--- src/rtl/usb_pkg.sv ---
// usb_pkg: line states, framing constants and FSM states shared by the USB transmit path
package usb_pkg;
   localparam logic [1:0] LINE_J       = 2'b10;
   localparam logic [1:0] LINE_K       = 2'b01;
   localparam logic [1:0] LINE_SE0     = 2'b00;
   localparam logic [7:0] SYNC_PATTERN = 8'h80;
   localparam logic [2:0] STUFF_LIMIT  = 3'd6;
   typedef enum logic [2:0] {IDLE, SYNC, DATA, EOP_SE0, EOP_J} state_t;
endpackage

--- src/rtl/usb_nrzi_stuffer.sv ---
// usb_nrzi_stuffer: NRZI encoder with bit stuffing; consumes one raw bit per strobe unless a stuffed bit is due
module usb_nrzi_stuffer
   import usb_pkg::*;
(
   input  logic clk48,
   input  logic reset_n,
   input  logic i_init,
   input  logic i_strobe,
   input  logic i_valid,
   input  logic i_bit,
   output logic o_ready,
   output logic o_j
);
   logic       r_j;
   logic [2:0] r_ones;
   logic       w_j;
   logic [2:0] w_ones;
   // init restarts the encoder from J with no ones counted, so the first strobe encodes from a clean line
   always_comb begin
      w_j     = i_init ? 1'b1 : r_j;
      w_ones  = i_init ? 3'd0 : r_ones;
      o_ready = w_ones != STUFF_LIMIT;
   end
   // on each bit boundary emit a stuffed transition if due, otherwise encode the offered raw bit
   always_ff @(posedge clk48 or negedge reset_n) begin
      if (!reset_n) begin
         r_j    <= 1'b1;
         r_ones <= 3'd0;
      end else if (i_strobe) begin
         r_j    <= (!o_ready || (i_valid && !i_bit)) ? !w_j : w_j;
         r_ones <= (!o_ready || (i_valid && !i_bit)) ? 3'd0 : (i_valid ? w_ones + 3'd1 : w_ones);
      end
   end
   assign o_j = r_j;
endmodule

--- src/rtl/usb_packet_transmitter.sv ---
// usb_packet_transmitter: frames a buffered packet as SYNC, NRZI/stuffed data and EOP on D+/D-
module usb_packet_transmitter
   import usb_pkg::*;
#(
   parameter int BUFFER_SIZE    = 1024,
   parameter int CLOCKS_PER_BIT = 4
)(
   input  logic                              clk48,
   input  logic                              reset_n,
   input  logic                              start,
   input  logic [$clog2(BUFFER_SIZE):0]      length,
   output logic                              busy,
   output logic                              done,
   output logic [$clog2(BUFFER_SIZE/4)-1:0]  buffer_address,
   input  logic [31:0]                       buffer_read_value,
   output logic                              usb_d_p_out,
   output logic                              usb_d_n_out,
   output logic                              usb_output_enable
);
   localparam int LW = $clog2(BUFFER_SIZE) + 1;
   localparam int AW = $clog2(BUFFER_SIZE/4);
   localparam int CW = (CLOCKS_PER_BIT > 1) ? $clog2(CLOCKS_PER_BIT) : 1;

   state_t          r_state, w_next;
   logic [CW-1:0]   r_cnt;
   logic [2:0]      r_bit;
   logic [LW-1:0]   r_idx, r_len, w_nidx;
   logic [AW-1:0]   r_addr;
   logic [31:0]     r_word;
   logic            r_done;
   logic            w_accept, w_tick, w_stb, w_valid, w_bit, w_take, w_ready, w_j;
   logic [1:0]      w_line;

   usb_nrzi_stuffer u_stuffer (
      .clk48    (clk48),
      .reset_n  (reset_n),
      .i_init   (w_accept),
      .i_strobe (w_stb),
      .i_valid  (w_valid),
      .i_bit    (w_bit),
      .o_ready  (w_ready),
      .o_j      (w_j)
   );

   // state register
   always_ff @(posedge clk48 or negedge reset_n) begin
      if (!reset_n) r_state <= IDLE;
      else          r_state <= w_next;
   end

   // bit strobes, raw bit selection, next state and line mux
   always_comb begin
      w_accept = (r_state == IDLE) && start;
      w_tick   = (r_state != IDLE) && (r_cnt == CW'(CLOCKS_PER_BIT - 1));
      w_stb    = w_accept || (w_tick && (r_state == SYNC || r_state == DATA));
      w_valid  = (r_state == DATA) ? (r_idx < r_len) : 1'b1;
      w_bit    = (r_state == DATA) ? r_word[{r_idx[1:0], r_bit}] :
                 (r_state == IDLE) ? 1'b0 : SYNC_PATTERN[r_bit];
      w_take   = w_stb && w_ready && w_valid;
      w_nidx   = r_idx + LW'(1);
      w_next   = r_state;
      case (r_state)
         IDLE:    w_next = w_accept ? SYNC : IDLE;
         SYNC:    w_next = (w_take && r_bit == 3'd7) ? DATA : SYNC;
         DATA:    w_next = (w_stb && w_ready && !w_valid) ? EOP_SE0 : DATA;
         EOP_SE0: w_next = (w_tick && r_bit == 3'd1) ? EOP_J : EOP_SE0;
         EOP_J:   w_next = w_tick ? IDLE : EOP_J;
         default: w_next = IDLE;
      endcase
      w_line   = (r_state == SYNC || r_state == DATA) ? (w_j ? LINE_J : LINE_K) :
                 (r_state == EOP_SE0) ? LINE_SE0 : LINE_J;
   end

   // bit timer, byte/bit pointers, buffer address and word capture
   always_ff @(posedge clk48 or negedge reset_n) begin
      if (!reset_n) begin
         r_cnt  <= '0;
         r_bit  <= 3'd0;
         r_idx  <= '0;
         r_len  <= '0;
         r_addr <= '0;
         r_word <= '0;
         r_done <= 1'b0;
      end else begin
         r_done <= (r_state == EOP_J) && w_tick;
         r_word <= buffer_read_value;
         r_cnt  <= (r_state == IDLE || w_tick) ? '0 : r_cnt + CW'(1);
         if (w_accept) begin
            r_len  <= (length > LW'(BUFFER_SIZE)) ? LW'(BUFFER_SIZE) : length;
            r_idx  <= '0;
            r_addr <= '0;
            r_bit  <= 3'd1;
         end else if (w_take) begin
            r_bit <= r_bit + 3'd1;
            if (r_state == DATA && r_bit == 3'd7) begin
               r_idx <= w_nidx;
               if (w_nidx < r_len) r_addr <= AW'(w_nidx >> 2);
            end
         end else if (r_state == EOP_SE0 && w_tick) begin
            r_bit <= (r_bit == 3'd1) ? 3'd0 : 3'd1;
         end
      end
   end

   assign busy              = r_state != IDLE;
   assign usb_output_enable = r_state != IDLE;
   assign done              = r_done;
   assign buffer_address    = r_addr;
   assign {usb_d_p_out, usb_d_n_out} = w_line;
endmodule
--- config.mk ---
export PLATFORM = asap7
export DESIGN_NAME = usb_packet_transmitter
export DESIGN_NICKNAME = d
export VERILOG_FILES = /design/src/rtl/usb_pkg.sv /design/src/rtl/usb_nrzi_stuffer.sv /design/src/rtl/usb_packet_transmitter.sv
export SDC_FILE = /design/constraint.sdc
export NUM_CORES = 1
export LEC_CHECK = 0
export BUFFER_PORTS_ARGS = -buffer_cell BUFx4_ASAP7_75t_R
export CORE_MARGIN = 1
export CORE_UTILIZATION = 40
export CORNER = TC
export DETAILED_ROUTE_END_ITERATION = 10
export PLACE_DENSITY = 0.69
export SLEW_MARGIN = 20
export SYNTH_ARGS = -nofsm -noshare
export SYNTH_HDL_FRONTEND = slang
export SYNTH_HIERARCHICAL = 1
export SYNTH_MINIMUM_KEEP_SIZE = 0
export SYNTH_SLANG_ARGS = --single-unit
export TNS_END_PERCENT = 100
--- constraint.sdc ---
# times in ps, capacitances in fF
create_clock -name clk48 -period 380 [get_ports clk48]
set_input_delay 76 -clock clk48 [delete_from_list [all_inputs] [get_ports clk48]]
set_output_delay 76 -clock clk48 [all_outputs]
set_load 10 [all_outputs]
--- asap7_excerpts/config.mk ---
# Excerpt of asap7/config.mk
# A value set with ?= is a default, which the design's own settings replace.
export DONT_USE_CELLS          = *x1p*_ASAP7* *xp*_ASAP7*
export DONT_USE_CELLS          += SDF* ICG*
export IO_PLACER_H             ?= M4
export IO_PLACER_V             ?= M5
export MIN_ROUTING_LAYER       ?= M2
export MIN_CLK_ROUTING_LAYER   ?= M4
export MAX_ROUTING_LAYER       ?= M7
--- asap7_excerpts/tech.lef ---
# Excerpt of asap7/lef/asap7_tech_1x_201209.lef
LAYER M1
  TYPE ROUTING ;
  DIRECTION VERTICAL ;
  PITCH 0.036 ;
  WIDTH 0.018 ;
END M1
LAYER M2
  TYPE ROUTING ;
  DIRECTION HORIZONTAL ;
  WIDTH 0.018 ;
  PITCH 0.045 0.036 ;
END M2
LAYER M3
  TYPE ROUTING ;
  DIRECTION VERTICAL ;
  PITCH 0.036 ;
  WIDTH 0.018 ;
END M3
LAYER M4
  TYPE ROUTING ;
  DIRECTION HORIZONTAL ;
  PITCH 0.048 ;
  WIDTH 0.024 ;
END M4
LAYER M5
  TYPE ROUTING ;
  DIRECTION VERTICAL ;
  PITCH 0.048 ;
  WIDTH 0.024 ;
END M5
LAYER M6
  TYPE ROUTING ;
  DIRECTION HORIZONTAL ;
  PITCH 0.064 ;
  WIDTH 0.032 ;
END M6
LAYER M7
  TYPE ROUTING ;
  DIRECTION VERTICAL ;
  PITCH 0.064 ;
  WIDTH 0.032 ;
  TYPE ROUTING ;
  DIRECTION VERTICAL ;
END M7
# Excerpt of asap7/lef/asap7sc7p5t_28_R_1x_220121a.lef
SITE asap7sc7p5t
  CLASS CORE ;
  SIZE 0.054 BY 0.270 ;
END asap7sc7p5t
--- asap7_excerpts/setRC.tcl ---
# Excerpt of asap7/setRC.tcl
# kohm/um and fF/um, for estimates until the routed wires are extracted.
set_layer_rc -layer M2 -resistance 4.62311E-02 -capacitance 1.84542E-01
set_layer_rc -layer M3 -resistance 3.63251E-02 -capacitance 1.53955E-01
set_layer_rc -layer M4 -resistance 2.03083E-02 -capacitance 1.89434E-01
set_layer_rc -layer M5 -resistance 1.93005E-02 -capacitance 1.71593E-01
set_layer_rc -layer M6 -resistance 1.18619E-02 -capacitance 1.76146E-01
set_layer_rc -layer M7 -resistance 1.25311E-02 -capacitance 1.47030E-01
set_wire_rc -signal -resistance 3.23151E-02 -capacitance 1.73323E-01
set_wire_rc -clock -resistance 5.13971E-02 -capacitance 1.44549E-01
--- asap7_excerpts/cells.lib ---
/* Parts of the Liberty data used for synthesis and timing (excerpt, values as in the source).
   Cells: for some kinds of gate, the type with the most total area after synthesis (run 1). It also
   covers part of the worst setup path after synthesis (run 1). Delay tables are given for some arcs
   of that path, cut to the rows and columns near its slews and loads. Of an arc's conditions, only
   those that set its delay on the path are kept. All files have the units and conditions of the
   first. Other cells, attributes and tables are omitted. */
/* asap7/lib/NLDM/asap7sc7p5t_AO_RVT_TT_nldm_211120.lib.gz */
library (asap7sc7p5t_AO_RVT_TT_nldm_211120) {
  delay_model : table_lookup;
  capacitive_load_unit (1,ff);
  leakage_power_unit : "1pW";
  time_unit : "1ps";
  voltage_unit : "1V";
  nom_temperature : 25;
  nom_voltage : 0.7;
  operating_conditions (PVT_0P7V_25C) {
    process : 1;
    temperature : 25;
    voltage : 0.7;
  }
  lu_table_template (delay_template_7x7_x1) {
    variable_1 : input_net_transition;
    variable_2 : total_output_net_capacitance;
  }
  cell (AO21x1_ASAP7_75t_R) {
    area : 0.08748;
    leakage_power () {
      value : 121.333;
    }
    pin (Y) {
      direction : output;
      function : "(A1 * A2) + (B)";
      max_capacitance : 46.08;
    }
    pin (A1) {
      direction : input;
      capacitance : 0.556025;
      rise_capacitance : 0.556025;
      fall_capacitance : 0.547479;
    }
    pin (A2) {
      direction : input;
      capacitance : 0.57002;
      rise_capacitance : 0.57002;
      fall_capacitance : 0.56961;
    }
    pin (B) {
      direction : input;
      capacitance : 0.570737;
      rise_capacitance : 0.56451;
      fall_capacitance : 0.570737;
    }
  }
  cell (AOI22x1_ASAP7_75t_R) {
    area : 0.1458;
    pin (Y) {
      direction : output;
      function : "(!A1 * !B1) + (!A1 * !B2) + (!A2 * !B1) + (!A2 * !B2)";
      max_capacitance : 46.08;
      timing () {
        related_pin : "B1";
        timing_sense : negative_unate;
        timing_type : combinational;
        when : "(!A1 * A2 * B2)";
        cell_rise (delay_template_7x7_x1) {
          index_1 ("10, 20, 40");
          index_2 ("2.88, 5.76, 11.52");
          values ( \
            "22.4304, 33.6163, 55.8895", \
            "25.144, 36.3666, 58.6701", \
            "30.409, 41.6455, 64.0026" \
          );
        }
      }
    }
    pin (A1) {
      direction : input;
      capacitance : 1.07125;
      rise_capacitance : 1.07125;
      fall_capacitance : 1.05369;
    }
    pin (A2) {
      direction : input;
      capacitance : 1.20547;
      rise_capacitance : 1.20541;
      fall_capacitance : 1.20547;
    }
    pin (B1) {
      direction : input;
      capacitance : 0.977455;
      rise_capacitance : 0.977455;
      fall_capacitance : 0.976512;
    }
    pin (B2) {
      direction : input;
      capacitance : 1.12135;
      rise_capacitance : 1.10734;
      fall_capacitance : 1.12135;
    }
  }
}
/* asap7/lib/NLDM/asap7sc7p5t_INVBUF_RVT_TT_nldm_220122.lib.gz */
library (asap7sc7p5t_INVBUF_RVT_TT_nldm_211120) {
  lu_table_template (delay_template_7x7_x1) {
    variable_1 : input_net_transition;
    variable_2 : total_output_net_capacitance;
  }
  cell (BUFx2_ASAP7_75t_R) {
    area : 0.0729;
    pin (Y) {
      direction : output;
      function : "A";
      max_capacitance : 92.16;
      timing () {
        related_pin : "A";
        timing_sense : positive_unate;
        timing_type : combinational;
        cell_rise (delay_template_7x7_x1) {
          index_1 ("10, 20, 40, 80");
          index_2 ("1.44, 2.88, 5.76, 11.52");
          values ( \
            "18.9382, 22.2233, 28.3809, 39.8884", \
            "22.2077, 25.515, 31.5351, 43.0399", \
            "27.6291, 31.04, 37.1229, 48.6769", \
            "34.9755, 38.488, 44.615, 56.2311" \
          );
        }
      }
    }
    pin (A) {
      direction : input;
      capacitance : 0.534279;
      rise_capacitance : 0.534279;
      fall_capacitance : 0.53423;
    }
  }
  cell (INVx1_ASAP7_75t_R) {
    area : 0.04374;
    leakage_power () {
      value : 51.1588;
    }
    pin (Y) {
      direction : output;
      function : "!A";
      max_capacitance : 46.08;
      timing () {
        related_pin : "A";
        timing_sense : negative_unate;
        timing_type : combinational;
        cell_rise (delay_template_7x7_x1) {
          index_1 ("10, 20, 40");
          index_2 ("1.44, 2.88, 5.76");
          values ( \
            "11.6159, 17.3129, 28.738", \
            "15.2686, 21.1646, 32.4575", \
            "20.6986, 28.2361, 39.9619" \
          );
        }
      }
    }
    pin (A) {
      direction : input;
      capacitance : 0.619928;
      rise_capacitance : 0.619928;
      fall_capacitance : 0.619647;
    }
  }
}
/* asap7/lib/NLDM/asap7sc7p5t_SEQ_RVT_TT_nldm_220123.lib */
library (asap7sc7p5t_SEQ_RVT_TT_nldm_220123) {
  lu_table_template (delay_template_7x7) {
    variable_1 : input_net_transition;
    variable_2 : total_output_net_capacitance;
  }
  cell (DFFASRHQNx1_ASAP7_75t_R) {
    area : 0.37908;
    leakage_power () {
      value : 288.555;
    }
    pin (QN) {
      direction : output;
      function : "IQN";
      max_capacitance : 46.08;
      timing () {
        related_pin : "CLK";
        timing_sense : non_unate;
        timing_type : rising_edge;
        cell_rise (delay_template_7x7) {
          index_1 ("5, 10");
          index_2 ("0.72, 1.44");
          values ( \
            "51.286, 56.4726", \
            "53.0107, 58.1956" \
          );
        }
      }
    }
    pin (CLK) {
      direction : input;
      capacitance : 0.462899;
      rise_capacitance : 0.462899;
      fall_capacitance : 0.461096;
    }
    pin (D) {
      direction : input;
      capacitance : 0.561679;
      rise_capacitance : 0.561679;
      fall_capacitance : 0.558755;
    }
    pin (RESETN) {
      direction : input;
      capacitance : 0.73979;
      rise_capacitance : 0.73979;
      fall_capacitance : 0.737324;
    }
    pin (SETN) {
      direction : input;
      capacitance : 1.07945;
      rise_capacitance : 1.07724;
      fall_capacitance : 1.07945;
    }
    ff (IQN,IQNN) {
      clear : "!SETN";
      clocked_on : "CLK";
      next_state : "!D";
      preset : "!RESETN";
    }
  }
}
# The excerpt's cells in the synthesized netlist (run 1)
synth_cells_by_type:
  columns: ["lib_cell", "n", "area_um2"]
  rows:
  - ["DFFASRHQNx1", 75, 28.431]
  - ["AO21x1", 39, 3.412]
  - ["INVx1", 61, 2.668]
  - ["BUFx2", 13, 0.948]
  - ["AOI22x1", 2, 0.292]
  - ["other types (36)", 228, 25.150]
  - ["all cells", 418, 60.901]

# Cell delays on the worst setup path before layout (run 1)
# OpenSTA, ideal clock, no wires.
synth_launch:
  kind: "reg-to-reg"
  launch_clock_arrival_ps: 0.0
synth_arcs:
  columns: ["lib_cell", "arc", "edge_in_out", "input_slew_ps", "fanout", "output_load_fF", "arc_delay_ps", "t_out_ps"]
  rows:
  - ["DFFASRHQNx1", "CLK -> QN", "rise -> rise", 0.0, 1, 0.53, 48.2, 48.2]
  - ["BUFx2", "A -> Y", "rise -> rise", 17.2, 8, 5.72, 30.6, 78.8]
  - ["AND3x1", "A -> Y", "rise -> rise", 28.8, 4, 3.13, 39.5, 118.3]
  - ["NAND2x1", "B -> Y", "rise -> fall", 33.2, 3, 2.28, 18.9, 137.2]
  - ["INVx1", "A -> Y", "fall -> rise", 22.8, 8, 4.81, 29.8, 167.0]
  - ["BUFx2", "A -> Y", "rise -> rise", 45.6, 14, 9.43, 45.5, 212.5]
  - ["OR4x2", "D -> Y", "rise -> rise", 45.2, 2, 1.85, 29.6, 242.1]
  - ["NAND3x1", "B -> Y", "rise -> fall", 12.9, 3, 1.67, 13.2, 255.3]
  - ["OR4x1", "C -> Y", "fall -> fall", 20.1, 3, 2.49, 47.9, 303.3]
  - ["OR2x2", "B -> Y", "fall -> fall", 26.1, 1, 0.63, 27.2, 330.5]
  - ["BUFx3", "A -> Y", "fall -> fall", 8.8, 10, 8.26, 26.8, 357.3]
  - ["AOI22x1", "B1 -> Y", "fall -> rise", 22.9, 8, 9.67, 52.3, 409.5]
  - ["OAI22x1", "A2 -> Y", "rise -> fall", 93.1, 1, 0.56, 21.8, 431.3]
synth_capture:
  t_arrival_ps: 431.3
  required_time_ps: 370.6
  slack_ps: -60.7

==> Flow_metrics.wiki, run 1 <==
{| class="wikitable"
! Metric !! Value
|-
| Run status || finished, violations left
|-
| Failing checks || setup timing
|-
| Tightest Pin Transition || 125 ps
|-
| Max Clk Rate || 2490 MHz
|-
| Synth async-reset ratio || 100%
|-
| Most frequently used cell type in the post-synthesis netlist || DFFASRHQNx1_ASAP7_75t_R
|-
| Synth area leader || DFFASRHQNx1_ASAP7_75t_R
|-
| Launching element type of the critical path || flop
|-
| Die Y || 14.3 µm
|-
| Portion of the clock cycle consumed by the worst path in the final layout || 106%
|-
| Category of the critical setup timing path || reg -> reg
|-
| Global route overflow || 0
|-
| M4 layer wire length in the routed design || 96 µm
|-
| Kind of capture point of the worst setup path || flop
|-
| Routed vias || 4228
|-
| Via count normalized by instance count || 6.32
|-
| Combinational fraction of design power || 52.3%
|-
| Design area || 76.3 µm²
|-
| Worst endpoint data arrival time || 449 ps
|-
| Minimum hold slack || 15.0 ps
|-
| Instance count of the mapped netlist || 418
|-
| Static leakage || 59.1 nW
|-
| Post-detailed-routing wire length || 1150 µm
|-
| Proportion of synthesized chip area in sequential cells || 46.7%
|-
| NumNets Final || 620
|-
| Time the worst path needs with I/O delays and setup || 402 ps
|-
| Share of cells above drive strength 1 || 34.9%
|-
| Clock Tree Buf Depth || 2
|-
| Clock network fraction of total power || 17.3%
|-
| Average cell area after synthesis || 0.146 µm²
|-
| Internal power consumption || 489 µW
|-
| CP Max Fanout || 6
|-
| Sequential fraction of design power || 30.3%
|-
| Pin count of the biggest net entering global routing || 50
|-
| Post-placement cell area || 73.7 µm²
|-
| H-tree levels || 3
|-
| Floorplan row count || 45
|-
| Count of unresolved DRC violations after routing || 0
|-
| Synth top cells by count || DFFASRHQNx1_ASAP7_75t_R, INVx1_ASAP7_75t_R, AO21x1_ASAP7_75t_R, AND3x1_ASAP7_75t_R, NAND2x1_ASAP7_75t_R
|-
| Horizontal die dimension || 14.3 µm
|-
| Peak ir drop on the vdd network || 2.83 mV
|-
| Count of final setup violators || 4
|-
| Kind of path behind the tightest hold check || in -> reg
|-
| Yosys warnings || 33
|-
| Vias in the first global route || 4187
|-
| Area Growth Syn to Fin || 25.2%
|-
| Area share of the largest cell type after synthesis || 46.7%
|-
| Routed length on M3 || 594 µm
|-
| Number of buffers created by CTS || 9
|-
| Worst slew margin relative to its limit || 60.8%
|-
| Area enclosed by the die boundary || 206 µm²
|-
| Max layer used || M5
|-
| Worst clock skew on the final layout || 4.72 ps
|-
| Max-slew violations || 0
|-
| Net switching power of the design || 345 µW
|-
| Number of synthesized register bits || 75
|-
| Detailed placement HPWL || 891 µm
|-
| Total core area || 150 µm²
|-
| Number of distinct library cells after synthesis || 41
|-
| Post-layout utilization of the core || 51.0%
|-
| Pwr per Cell Area || 10900 nW/µm²
|-
| Antenna cells || 0
|-
| Port Buffer Count || 58
|-
| Unrepaired setup endpoints after global routing || yes
|-
| Clock tree from TritonCTS || done
|-
| Slowest cell delay on critical path || 80 ps
|-
| Final Hold Viols || 0
|-
| Io pins || 59
|-
| Top FF cell, synth || DFFASRHQNx1_ASAP7_75t_R
|-
| Smallest setup slack after layout || -21.7 ps
|-
| Cell type of the slowest stage on the worst timing path || DFFASRHQNx1_ASAP7_75t_R
|-
| Routability Congestion || 0.552
|-
| Switching share of power || 41.4%
|-
| Top area cells in the synthesized netlist || DFFASRHQNx1_ASAP7_75t_R, AO21x1_ASAP7_75t_R, INVx1_ASAP7_75t_R, AND3x1_ASAP7_75t_R, OA211x2_ASAP7_75t_R
|-
| Global Route Usage Sum || 7.17%
|-
| # Max-Cap Violations || 0
|-
| Routed length on M2 || 437 µm
|-
| Wire length of the first global-routing pass || 1950 µm
|-
| Number of clock sinks || 75
|-
| Clock latency on the worst-skew pair || 65 ps
|-
| Pwr Total || 833 µW
|-
| Ordered cell list for the critical path || BUFx3 > AND2x2 > AO21x1 > OA21x2 > OA21x2 > OA211x2 > OR4x1 > NAND2x1 > INVx1 > AOI221x1 > AND5x1 > AO21x1
|-
| Effective utilization at floorplan || 40.7%
|-
| Worst Path Required || 427 ps
|-
| Cell at the root of the clock tree || BUFx4_ASAP7_75t_R
|-
| Clock edge transition at the registers on the reported setup and hold paths || 26 ps
|-
| Final antenna-violating net count || 0
|-
| Iter 0 DRT Violations || 120
|-
| WL/cell || 1.72 µm
|-
| Minimum setup slack after placement || -20.1 ps
|-
| Hold buffer count at CTS || 0
|-
| Total standard cell area after synthesis || 60.9 µm²
|-
| First drt pass iteration count || 4
|}
-- metal layers --
metal,track usage (%),vias up
M1,-,1677
M2,15.1,2336
M3,15.0,187
M4,3.03,28
M5,1.80,0
M6,0,0
M7,0,-
-- power by group through the flow --
stage	combinational, mW	sequential [mW]	clock (mW)
floorplan	0.355	0.255	0
global placement	0.422	0.257	0
detailed placement	0.427	0.258	0
CTS	0.430	0.253	0.148
global route	0.456	0.256	0.155
finish	0.436	0.253	0.144
-- state kept, by name, indices dropped and copies added (netlist names) --
name	flops
buffer_address	8
done	1
r_bit	3
r_cnt	2
r_idx	11
r_len	11
r_state	3
r_word	32
u_stuffer/o_j	1
u_stuffer/r_ones	3
-- worst paths after layout --
path / cells past startpoint / endpoint / start / slack, ps
min in group asynchronous: 1 / r_len[5] / reset_n / 29
max in group asynchronous: 2 / r_word[6] / reset_n / 261
hold / removal: 1 / r_word[4] / buffer_read_value[4] / 15
setup reg to reg: 12 / u_stuffer/r_ones[1] / r_bit[0] / -22
setup / recovery: 12 / u_stuffer/r_ones[1] / r_bit[0] / -22
hold reg to reg: 1 / buffer_address[5] / buffer_address[5] / 56
-- worst max-delay path: cells and delay by family (launching register included) --
kind / cells / cell delay (ps)
AND/OR/NAND/NOR: 4 / 125
buffers and inverters: 2 / 44
AO/OA/AOI/OAI: 6 / 134
flip-flops: 1 / 80
-- cell usage in the layout, fill, tap and decap left out, types with 6 or more instances in the layout --
master | Yosys | routed
AND2x2_ASAP7_75t_R | 15 | 15
AND3x1_ASAP7_75t_R | 24 | 23
AND4x1_ASAP7_75t_R | 6 | 6
AO21x1_ASAP7_75t_R | 39 | 38
BUFx3_ASAP7_75t_R | 5 | 35
BUFx4_ASAP7_75t_R | 0 | 67
DFFASRHQNx1_ASAP7_75t_R | 75 | 75
INVx1_ASAP7_75t_R | 61 | 58
NAND2x1_ASAP7_75t_R | 20 | 19
NOR2x1_ASAP7_75t_R | 8 | 8
OA211x2_ASAP7_75t_R | 18 | 18
OA21x2_ASAP7_75t_R | 14 | 14
OAI21x1_ASAP7_75t_R | 13 | 13
OAI22x1_ASAP7_75t_R | 11 | 11
OR2x2_ASAP7_75t_R | 11 | 10
OR3x1_ASAP7_75t_R | 19 | 19
OR4x1_ASAP7_75t_R | 9 | 9
TIEHIx1_ASAP7_75t_R | 2 | 75
XNOR2x2_ASAP7_75t_R | 12 | 12
-- cell families after synthesis --
family                    share of synthesized area, %
xor gates and xnor gates                          3.69
DFF                                               46.7
other                                            0.144
and+or+nand+nor                                   18.6
AOI/OAI and AO/OA                                 22.8
buffers and inverters                             8.04
-- what timing repair did --
| action | 4_1_cts | 5_1_grt |
|---|---|---|
| setup endpoints to repair | 12 | 15 |
| resized for setup | 2 | 5 |
| pin swaps | 1 | 4 |
| setup buffers | 1 | 3 |
-- metrics by stage --
step / setup TNS (ps) / std cells
floorplan: -69.5 / 491
global placement: -101 / 649
detailed placement: -159 / 649
CTS: -59.5 / 666
global route: -124 / 669
finish: -68.6 / 669
-- final cells by class --
| cell class | instances | area [µm²] |
|---|---|---|
| clock inverters | 6 | 1.01 |
| flip-flops and latches | 75 | 28.4 |
| well taps | 90 | 2.62 |
| fillers | 748 | 73.3 |
| tie cells | 75 | 3.28 |
| repair buffers | 96 | 9.42 |
| multi-input cells | 256 | 27.8 |
| clock buffers | 10 | 0.991 |
| inverters | 61 | 2.76 |
Note: power is estimated with default switching activity, not from simulation.
==> inputs of run 2 (changes only) <==
--- a/config.mk
+++ b/config.mk
@@ -5,6 +5,7 @@
 export SDC_FILE = /design/constraint.sdc
 export NUM_CORES = 1
 export LEC_CHECK = 0
+export ABC_AREA = 1
 export BUFFER_PORTS_ARGS = -buffer_cell BUFx4_ASAP7_75t_R
 export CORE_MARGIN = 1
 export CORE_UTILIZATION = 40
==> run 2 against run 1 <==
Compared with the run above: first-iteration DRC count fell by 22%; the flow now finishes without violations; sequential share of layout area down 0.16 points; clock skew up 0.73 ps; flip-flop and latch count unchanged; final cell count is 0.15% higher; clock power increased by 10%; via count fell by 3.0%; power decreased by 52%; die area grew 0.53%; final area is 0.44% higher.
==> Flow_metrics.wiki, run 2 <==
{| class="wikitable"
! Metric !! Value
|-
| Xor and xnor area share after synthesis || 3.97%
|-
| Top FF cell, synth || DFFASRHQNx1_ASAP7_75t_R
|-
| Worst clock skew on the final layout || 5.45 ps
|-
| Hold buffer count at CTS || 0
|-
| Sequential fraction of design power || 42.7%
|-
| Time the worst path needs with I/O delays and setup || 363 ps
|-
| Design area || 76.6 µm²
|-
| Routability Congestion || 0.563
|-
| Routed vias || 4100
|-
| Area of combinational cells with multiple inputs || 29.3 µm²
|-
| Via count normalized by instance count || 6.12
|-
| Share of cells above drive strength 1 || 27.8%
|-
| Clock latency on the worst-skew pair || 67 ps
|-
| WL/cell || 1.69 µm
|-
| Fraction of the mapped netlist area in compound gates || 19.2%
|-
| Port Buffer Count || 58
|-
| Pwr Total || 400 µW
|-
| Count of unresolved DRC violations after routing || 0
|-
| H-tree levels || 3
|-
| Synth async-reset ratio || 100%
|-
| Main combinational cell family by area after synthesis || simple AND/OR/NAND/NOR gates
|-
| Yosys warnings || 33
|-
| Number of distinct library cells after synthesis || 35
|-
| Max-slew violations || 0
|-
| Post-placement cell area || 74.0 µm²
|-
| Adder-Cell Fraction of Synth Area || 0.428%
|-
| Total standard cell area after synthesis || 61.3 µm²
|-
| Clock Tree Buf Depth || 2
|-
| Number of buffers created by CTS || 9
|-
| Internal power consumption || 259 µW
|-
| Area enclosed by the die boundary || 207 µm²
|-
| Worst slew margin relative to its limit || 26.7%
|-
| First drt pass iteration count || 3
|-
| Global route overflow || 0
|-
| NumNets Final || 621
|-
| Top area cells in the synthesized netlist || DFFASRHQNx1_ASAP7_75t_R, NAND2x1_ASAP7_75t_R, AO21x1_ASAP7_75t_R, NOR2x1_ASAP7_75t_R, OAI21x1_ASAP7_75t_R
|-
| Total core area || 150 µm²
|-
| Pin count of the biggest net entering global routing || 76
|-
| Iter 0 DRT Violations || 94
|-
| Average cell area after synthesis || 0.146 µm²
|-
| Vias in the first global route || 4009
|-
| Synth area leader || DFFASRHQNx1_ASAP7_75t_R
|-
| Synth top cells by count || DFFASRHQNx1_ASAP7_75t_R, NAND2x1_ASAP7_75t_R, INVx1_ASAP7_75t_R, AO21x1_ASAP7_75t_R, NOR2x1_ASAP7_75t_R
|-
| Smallest setup slack after layout || 16.9 ps
|-
| Routed length on M2 || 453 µm
|-
| Number of cells in the design after placement || 652
|-
| Largest delay share family, worst path || simple AND/OR/NAND/NOR gates
|-
| Switching share of power || 35.3%
|-
| Category of the critical setup timing path || reg -> reg
|-
| Combinational fraction of design power || 17.6%
|-
| Antenna cells || 0
|-
| Slowest cell delay on critical path || 76 ps
|-
| Ordered cell list for the critical path || NAND2x2 > NOR2x1 > AND2x2 > NOR2x2 > NAND2x2 > INVx1 > AOI21x1 > BUFx3 > OAI21x1 > OAI21x1 > INVx1 > AO21x1
|-
| Bufs and invs on worst path || 3
|-
| Run status || finished, final reports clean
|-
| Tightest Pin Transition || 234 ps
|-
| Fin Setup TNS || 0 ps
|-
| Pwr per Cell Area || 5230 nW/µm²
|-
| Cell depth of the worst flop-to-flop path || 12
|-
| Count of placed standard cells in the final layout, fillers left out || 670
|-
| Portion of the clock cycle consumed by the worst path in the final layout || 95.5%
|-
| Final antenna-violating net count || 0
|-
| Clock tree from TritonCTS || done
|-
| Wire length of the first global-routing pass || 1920 µm
|-
| Clock edge transition at the registers on the reported setup and hold paths || 28 ps
|-
| Cell count of the worst hold path || 1
|-
| Area Growth Syn to Fin || 25.0%
|-
| Largest registers || r_word x32, r_idx x11, r_len x11
|-
| Effective utilization at floorplan || 41.0%
|-
| Worst endpoint data arrival time || 410 ps
|-
| Global Route Usage Sum || 7.13%
|-
| Peak ir drop on the vdd network || 1.50 mV
|-
| Kind of path behind the tightest hold check || in -> reg
|-
| Minimum hold slack || 12.8 ps
|-
| Max FFs per register || 32
|-
| Detailed placement HPWL || 896 µm
|-
| Minimum setup slack after placement || 8.99 ps
|-
| Cell type of the slowest stage on the worst timing path || DFFASRHQNx1_ASAP7_75t_R
|-
| Cell at the root of the clock tree || BUFx4_ASAP7_75t_R
|-
| Floorplan row count || 45
|-
| Io pins || 59
|-
| Internal reg-to-reg setup slack || 17 ps
|-
| Final Hold Viols || 0
|-
| Number of synthesized register bits || 75
|-
| Worst Path Required || 427 ps
|-
| Post-detailed-routing wire length || 1130 µm
|-
| Launching element type of the critical path || flop
|-
| Fill count || 745
|-
| Top reg by flops || r_word
|-
| Die Y || 14.4 µm
|-
| Instance count of the mapped netlist || 420
|-
| Max layer used || M5
|-
| Horizontal die dimension || 14.4 µm
|-
| Kind of capture point of the worst setup path || flop
|-
| Storage element area || 28.4 µm²
|-
| Number of clock sinks || 75
|-
| Area share of the largest cell type after synthesis || 46.4%
|-
| Static leakage || 56.7 nW
|-
| Net switching power of the design || 141 µW
|-
| Routed length on M3 || 564 µm
|-
| Area share of and/or/nand/nor cells after synthesis || 24.0%
|-
| Max Clk Rate || 2750 MHz
|-
| Most frequently used cell type in the post-synthesis netlist || DFFASRHQNx1_ASAP7_75t_R
|-
| # Max-Cap Violations || 0
|-
| CP Depth || 12
|-
| Top library cells by usage in the layout, fill and taps aside || DFFASRHQNx1_ASAP7_75t_R, TIEHIx1_ASAP7_75t_R, BUFx4_ASAP7_75t_R
|-
| CP Max Fanout || 8
|-
| Unrepaired setup endpoints after global routing || no
|-
| Proportion of synthesized chip area in sequential cells || 46.4%
|-
| Count of final setup violators || 0
|-
| M4 layer wire length in the routed design || 85 µm
|-
| Clock network fraction of total power || 39.6%
|-
| Post-layout utilization of the core || 51.2%
|}
run 2: what timing repair did:
action | CTS | global route
gates resized for setup | 0 | 2
setup buffers | 0 | 2
hold endpoints to repair | 0 | 0
setup endpoints to repair | 0 | 12
run 2: worst reg2reg max path, stage delays in order (launching register included):
cell and delay, ps:
DFFASRHQNx1_ASAP7_75t_R 76, NAND2x2_ASAP7_75t_R 27, NOR2x1_ASAP7_75t_R 24, AND2x2_ASAP7_75t_R 33, NOR2x2_ASAP7_75t_R 19, NAND2x2_ASAP7_75t_R 14, INVx1_ASAP7_75t_R 13, AOI21x1_ASAP7_75t_R 12
BUFx3_ASAP7_75t_R 22, OAI21x1_ASAP7_75t_R 10, OAI21x1_ASAP7_75t_R 21, INVx1_ASAP7_75t_R 43, AO21x1_ASAP7_75t_R 31
run 2: final cells by class:
| cell class | count | share of cell area [%] |
|---|---|---|
| clock buffers | 10 | 1.43 |
| clock inverters | 6 | 1.67 |
| inverters | 60 | 3.52 |
| multi-input cells | 273 | 38.2 |
| flip-flops and latches | 75 | 37.1 |
| well taps | 90 | 3.43 |
| tie cells | 75 | 4.28 |
| repair buffers | 81 | 10.4 |
run 2: metal layers:
layer / vias to the layer above / GRT usage (%)
M7: - / 0
M6: 0 / 0
M5: 0 / 2.33
M4: 32 / 2.35
M3: 184 / 14.3
M2: 2292 / 16.0
M1: 1592 / -
run 2: power groups by stage:
stage | Sequential (mW) | Clock, mW | Combinational, mW
6_report | 0.171 | 0.159 | 0.0705
5_1_grt | 0.171 | 0.169 | 0.0746
4_1_cts | 0.171 | 0.161 | 0.0708
3_5_place_dp | 0.176 | 0 | 0.0706
3_3_place_gp | 0.176 | 0 | 0.0703
2_1_floorplan | 0.176 | 0 | 0.0454
run 2: worst paths after layout:
| kind | start | end |
|---|---|---|
| setup / recovery | r_state[2] | r_idx[2] |
| hold / removal | buffer_read_value[23] | r_word[23] |
| setup reg to reg | r_state[2] | r_idx[2] |
| hold reg to reg | r_len[10] | r_len[10] |
| max in group asynchronous | reset_n | u_stuffer/o_j |
| min in group asynchronous | reset_n | buffer_address[6] |
run 2: cell families after synthesis:
kind of cell	after synthesis
DFF	75
and+or+nand+nor	148
adders and majority gates	2
other	2
AOI/OAI and AO/OA	108
xor gates and xnor gates	15
buffers and inverters	70
==> inputs of run 3 (changes only) <==
--- a/config.mk
+++ b/config.mk
@@ -11,11 +11,8 @@
 export CORE_UTILIZATION = 40
 export CORNER = TC
 export DETAILED_ROUTE_END_ITERATION = 10
-export PLACE_DENSITY = 0.69
 export SLEW_MARGIN = 20
 export SYNTH_ARGS = -nofsm -noshare
 export SYNTH_HDL_FRONTEND = slang
-export SYNTH_HIERARCHICAL = 1
-export SYNTH_MINIMUM_KEEP_SIZE = 0
 export SYNTH_SLANG_ARGS = --single-unit
 export TNS_END_PERCENT = 100
==> run 3 against run 2 <==
Compared with the run above: wire length grew 20%; final cell count rose by 14%; worst hold slack got worse by 0.98 ps; highest routed layer unchanged; largest power group unchanged; power is 4.8% lower; non-clock buffer count is 18 higher; critical endpoint is now usb_d_p_out; global-route usage up 0.43 points; register-to-register slack worse by 3 ps; critical path type is now reg -> out; clock-buffer cell count shrank 1; clock skew about the same; synthesized cell count up 18%.
==> Flow_metrics.wiki, run 3 <==
{| class="wikitable"
! Metric !! Value
|-
| Final antenna-violating net count || 0
|-
| Via count normalized by instance count || 6.24
|-
| # Max-Cap Violations || 0
|-
| Proportion of synthesized chip area in sequential cells || 41.4%
|-
| Cell count of the worst hold path || 1
|-
| Floorplan row count || 48
|-
| Main combinational cell family by area after synthesis || simple AND/OR/NAND/NOR gates
|-
| Synth area leader || DFFASRHQNx1_ASAP7_75t_R
|-
| Clock latency on the worst-skew pair || 67 ps
|-
| Tightest Pin Transition || 168 ps
|-
| Clock Tree Buf Depth || 2
|-
| Area share of and/or/nand/nor cells after synthesis || 24.9%
|-
| Area share of the largest cell type after synthesis || 41.4%
|-
| Smallest setup slack after layout || 11.2 ps
|-
| Synth top cells by count || DFFASRHQNx1_ASAP7_75t_R, NAND2x1_ASAP7_75t_R, INVx1_ASAP7_75t_R, NOR2x1_ASAP7_75t_R, OAI21x1_ASAP7_75t_R
|-
| Clock tree from TritonCTS || done
|-
| Cell depth of the worst flop-to-flop path || 11
|-
| Number of clock sinks || 75
|-
| Peak ir drop on the vdd network || 1.64 mV
|-
| Share of cells above drive strength 1 || 26.3%
|-
| Top library cells by usage in the layout, fill and taps aside || DFFASRHQNx1_ASAP7_75t_R, TIEHIx1_ASAP7_75t_R, BUFx4_ASAP7_75t_R
|-
| Worst Path Required || 304 ps
|-
| Yosys warnings || 1
|-
| Max-slew violations || 0
|-
| Post-detailed-routing wire length || 1360 µm
|-
| Worst endpoint data arrival time || 293 ps
|-
| CP Max Fanout || 5
|-
| Global Route Usage Sum || 7.56%
|-
| Number of distinct library cells after synthesis || 34
|-
| Count of unresolved DRC violations after routing || 0
|-
| Worst clock skew on the final layout || 5.50 ps
|-
| Max Clk Rate || 2710 MHz
|-
| Xor and xnor area share after synthesis || 4.50%
|-
| Number of synthesized register bits || 75
|-
| Io pins || 59
|-
| Top FF cell, synth || DFFASRHQNx1_ASAP7_75t_R
|-
| NumNets Final || 707
|-
| Vias in the first global route || 4645
|-
| Clock edge transition at the registers on the reported setup and hold paths || 31 ps
|-
| Internal reg-to-reg setup slack || 13 ps
|-
| First drt pass iteration count || 3
|-
| Port Buffer Count || 58
|-
| Total core area || 169 µm²
|-
| Area Growth Syn to Fin || 23.9%
|-
| Routed vias || 4755
|-
| H-tree levels || 3
|-
| Count of final setup violators || 0
|-
| Minimum setup slack after placement || 3.81 ps
|-
| Cell type of the slowest stage on the worst timing path || DFFASRHQNx1_ASAP7_75t_R
|-
| Effective utilization at floorplan || 40.6%
|-
| Total standard cell area after synthesis || 68.7 µm²
|-
| Static leakage || 74.5 nW
|-
| Category of the critical setup timing path || reg -> out
|-
| Time the worst path needs with I/O delays and setup || 369 ps
|-
| WL/cell || 1.78 µm
|-
| Beginning of the worst hold path || buffer_read_value[4]
|-
| Global route overflow || 0
|-
| Slowest cell delay on critical path || 75 ps
|-
| Bufs and invs on worst path || 3
|-
| Fraction of the mapped netlist area in compound gates || 22.0%
|-
| Area enclosed by the die boundary || 228 µm²
|-
| Cell at the root of the clock tree || BUFx4_ASAP7_75t_R
|-
| Launching element type of the critical path || flop
|-
| Worst slew margin relative to its limit || 47.6%
|-
| Portion of the clock cycle consumed by the worst path in the final layout || 97.0%
|-
| Average cell area after synthesis || 0.138 µm²
|-
| Adder-Cell Fraction of Synth Area || 0.382%
|-
| Hold buffer count at CTS || 0
|-
| Pwr per Cell Area || 4470 nW/µm²
|-
| Top reg by flops || r_word
|-
| Wire length of the first global-routing pass || 2200 µm
|-
| Largest registers || r_word x32, r_idx x11, r_len x11
|-
| Run status || finished, final reports clean
|-
| Kind of path behind the tightest hold check || in -> reg
|-
| Routability Congestion || 0.553
|-
| Kind of capture point of the worst setup path || primary output
|-
| Instance count of the mapped netlist || 497
|-
| Pin count of the biggest net entering global routing || 58
|-
| Most common cell on crit path || INVx1_ASAP7_75t_R
|-
| Synth async-reset ratio || 100%
|-
| Max FFs per register || 32
|-
| Largest delay share family, worst path || flip-flops
|-
| Top area cells in the synthesized netlist || DFFASRHQNx1_ASAP7_75t_R, NAND2x1_ASAP7_75t_R, OAI21x1_ASAP7_75t_R, NOR2x1_ASAP7_75t_R, AOI21x1_ASAP7_75t_R
|-
| Routed length on M3 || 712 µm
|-
| Hold-critical path endpoint || r_word[4]
|-
| Iter 0 DRT Violations || 39
|-
| M4 layer wire length in the routed design || 86 µm
|-
| Most frequently used cell type in the post-synthesis netlist || DFFASRHQNx1_ASAP7_75t_R
|-
| Number of buffers created by CTS || 9
|-
| Final Hold Viols || 0
|-
| Antenna cells || 0
|-
| Ordered cell list for the critical path || INVx1 > OR3x1 > INVx1 > OA21x2 > NOR2x1 > BUFx4
|-
| Post-layout utilization of the core || 50.3%
|-
| Endpoint of the lowest-slack register-to-register path || buffer_address[3]
|-
| Die Y || 15.1 µm
|-
| Horizontal die dimension || 15.1 µm
|-
| Routed length on M2 || 507 µm
|-
| Startpoint of the worst register-to-register path || r_idx[1]
|-
| Detailed placement HPWL || 1090 µm
|}
[run 3: cell count changes in the layout (fill, tap and decap cells not counted), sizes merged, moves of 5 or more]
cell,before,now
BUF,91,108
XOR2,13,19
OA211,7,0
INV,63,70
NOR2,39,60
AOI21,17,34
AND3,11,18
NAND2,64,69
OAI21,23,44
AO21,35,29
[run 3: cell families (layout without fill, tap and decap cells)]
family | after synthesis | count (layout)
AOI/OAI and AO/OA | 135 | 135
xor gates and xnor gates | 19 | 19
adders and majority gates | 2 | 2
buffers and inverters | 85 | 180
DFF | 75 | 75
other | 1 | 75
and+or+nand+nor | 180 | 180
[run 3: worst max path at each step]
stage                    start           endpoint  slack [ps]  cells after the start
finish              r_state[0]        usb_d_p_out          11                      6
global placement      r_idx[1]  buffer_address[5]           8                     12
floorplan             r_idx[4]  buffer_address[0]       -0.05                     13
CTS                   r_idx[3]  buffer_address[6]           2                     11
global route         r_len[10]  buffer_address[1]      -0.004                     12
detailed placement    r_idx[3]  buffer_address[6]           4                     11
[run 3: repair_timing]
item / CTS / global route
resized for setup: 0 / 5
endpoints found under the hold margin: 0 / 0
setup endpoints to repair: 0 / 11
setup buffers: 0 / 12
[run 3: area by class of cell]
class | instances | area [µm²]
clock inverter | 7 | 1.27
multi-input combinational | 336 | 35.9
timing repair buffer | 99 | 9.56
inverter | 65 | 2.99
tap | 96 | 2.80
tie | 75 | 3.28
clock buffer | 9 | 0.919
sequential | 75 | 28.4
fill | 900 | 84.2
[run 3: per-layer routing]
layer,up-vias,track usage (%),share of wire [%]
M7,-,0,0
M6,0,0,0
M5,0,2.89,3.8
M4,47,1.91,6.3
M3,188,15.8,52
M2,2665,16.2,37
M1,1855,-,-
[run 3: through the flow]
step           setup TNS [ps]  cells  hold slack (ps)  area, µm²  power [mW]
5_1_grt              -0.00419    762             5.84       85.2       0.395
3_5_place_dp                0    734             58.3       81.5       0.225
6_report                    0    762             11.9       85.2       0.381
3_3_place_gp                0    734             57.8       81.5       0.224
2_1_floorplan          -0.324    571             49.3       72.0       0.202
4_1_cts                     0    750             10.2       83.7       0.384
[run 3: worst reg2reg max path: stages (launching register included)]
cell	delay, ps
DFFASRHQNx1_ASAP7_75t_R	75
NOR2x2_ASAP7_75t_R	33
NAND2x2_ASAP7_75t_R	28
XOR2x2_ASAP7_75t_R	47
NOR2x1_ASAP7_75t_R	19
OAI21x1_ASAP7_75t_R	19
OAI21x1_ASAP7_75t_R	16
AOI21x1_ASAP7_75t_R	16
OAI21x1_ASAP7_75t_R	14
AOI21x1_ASAP7_75t_R	45
NAND2x1_ASAP7_75t_R	20
NAND2x1_ASAP7_75t_R	17
[run 3: power by group]
part	switching [mW]	internal, mW	total (mW)
Sequential	0.00291	0.166	0.169
Clock	0.105	0.0569	0.162
Combinational	0.0280	0.0220	0.0500
Total	0.136	0.245	0.381
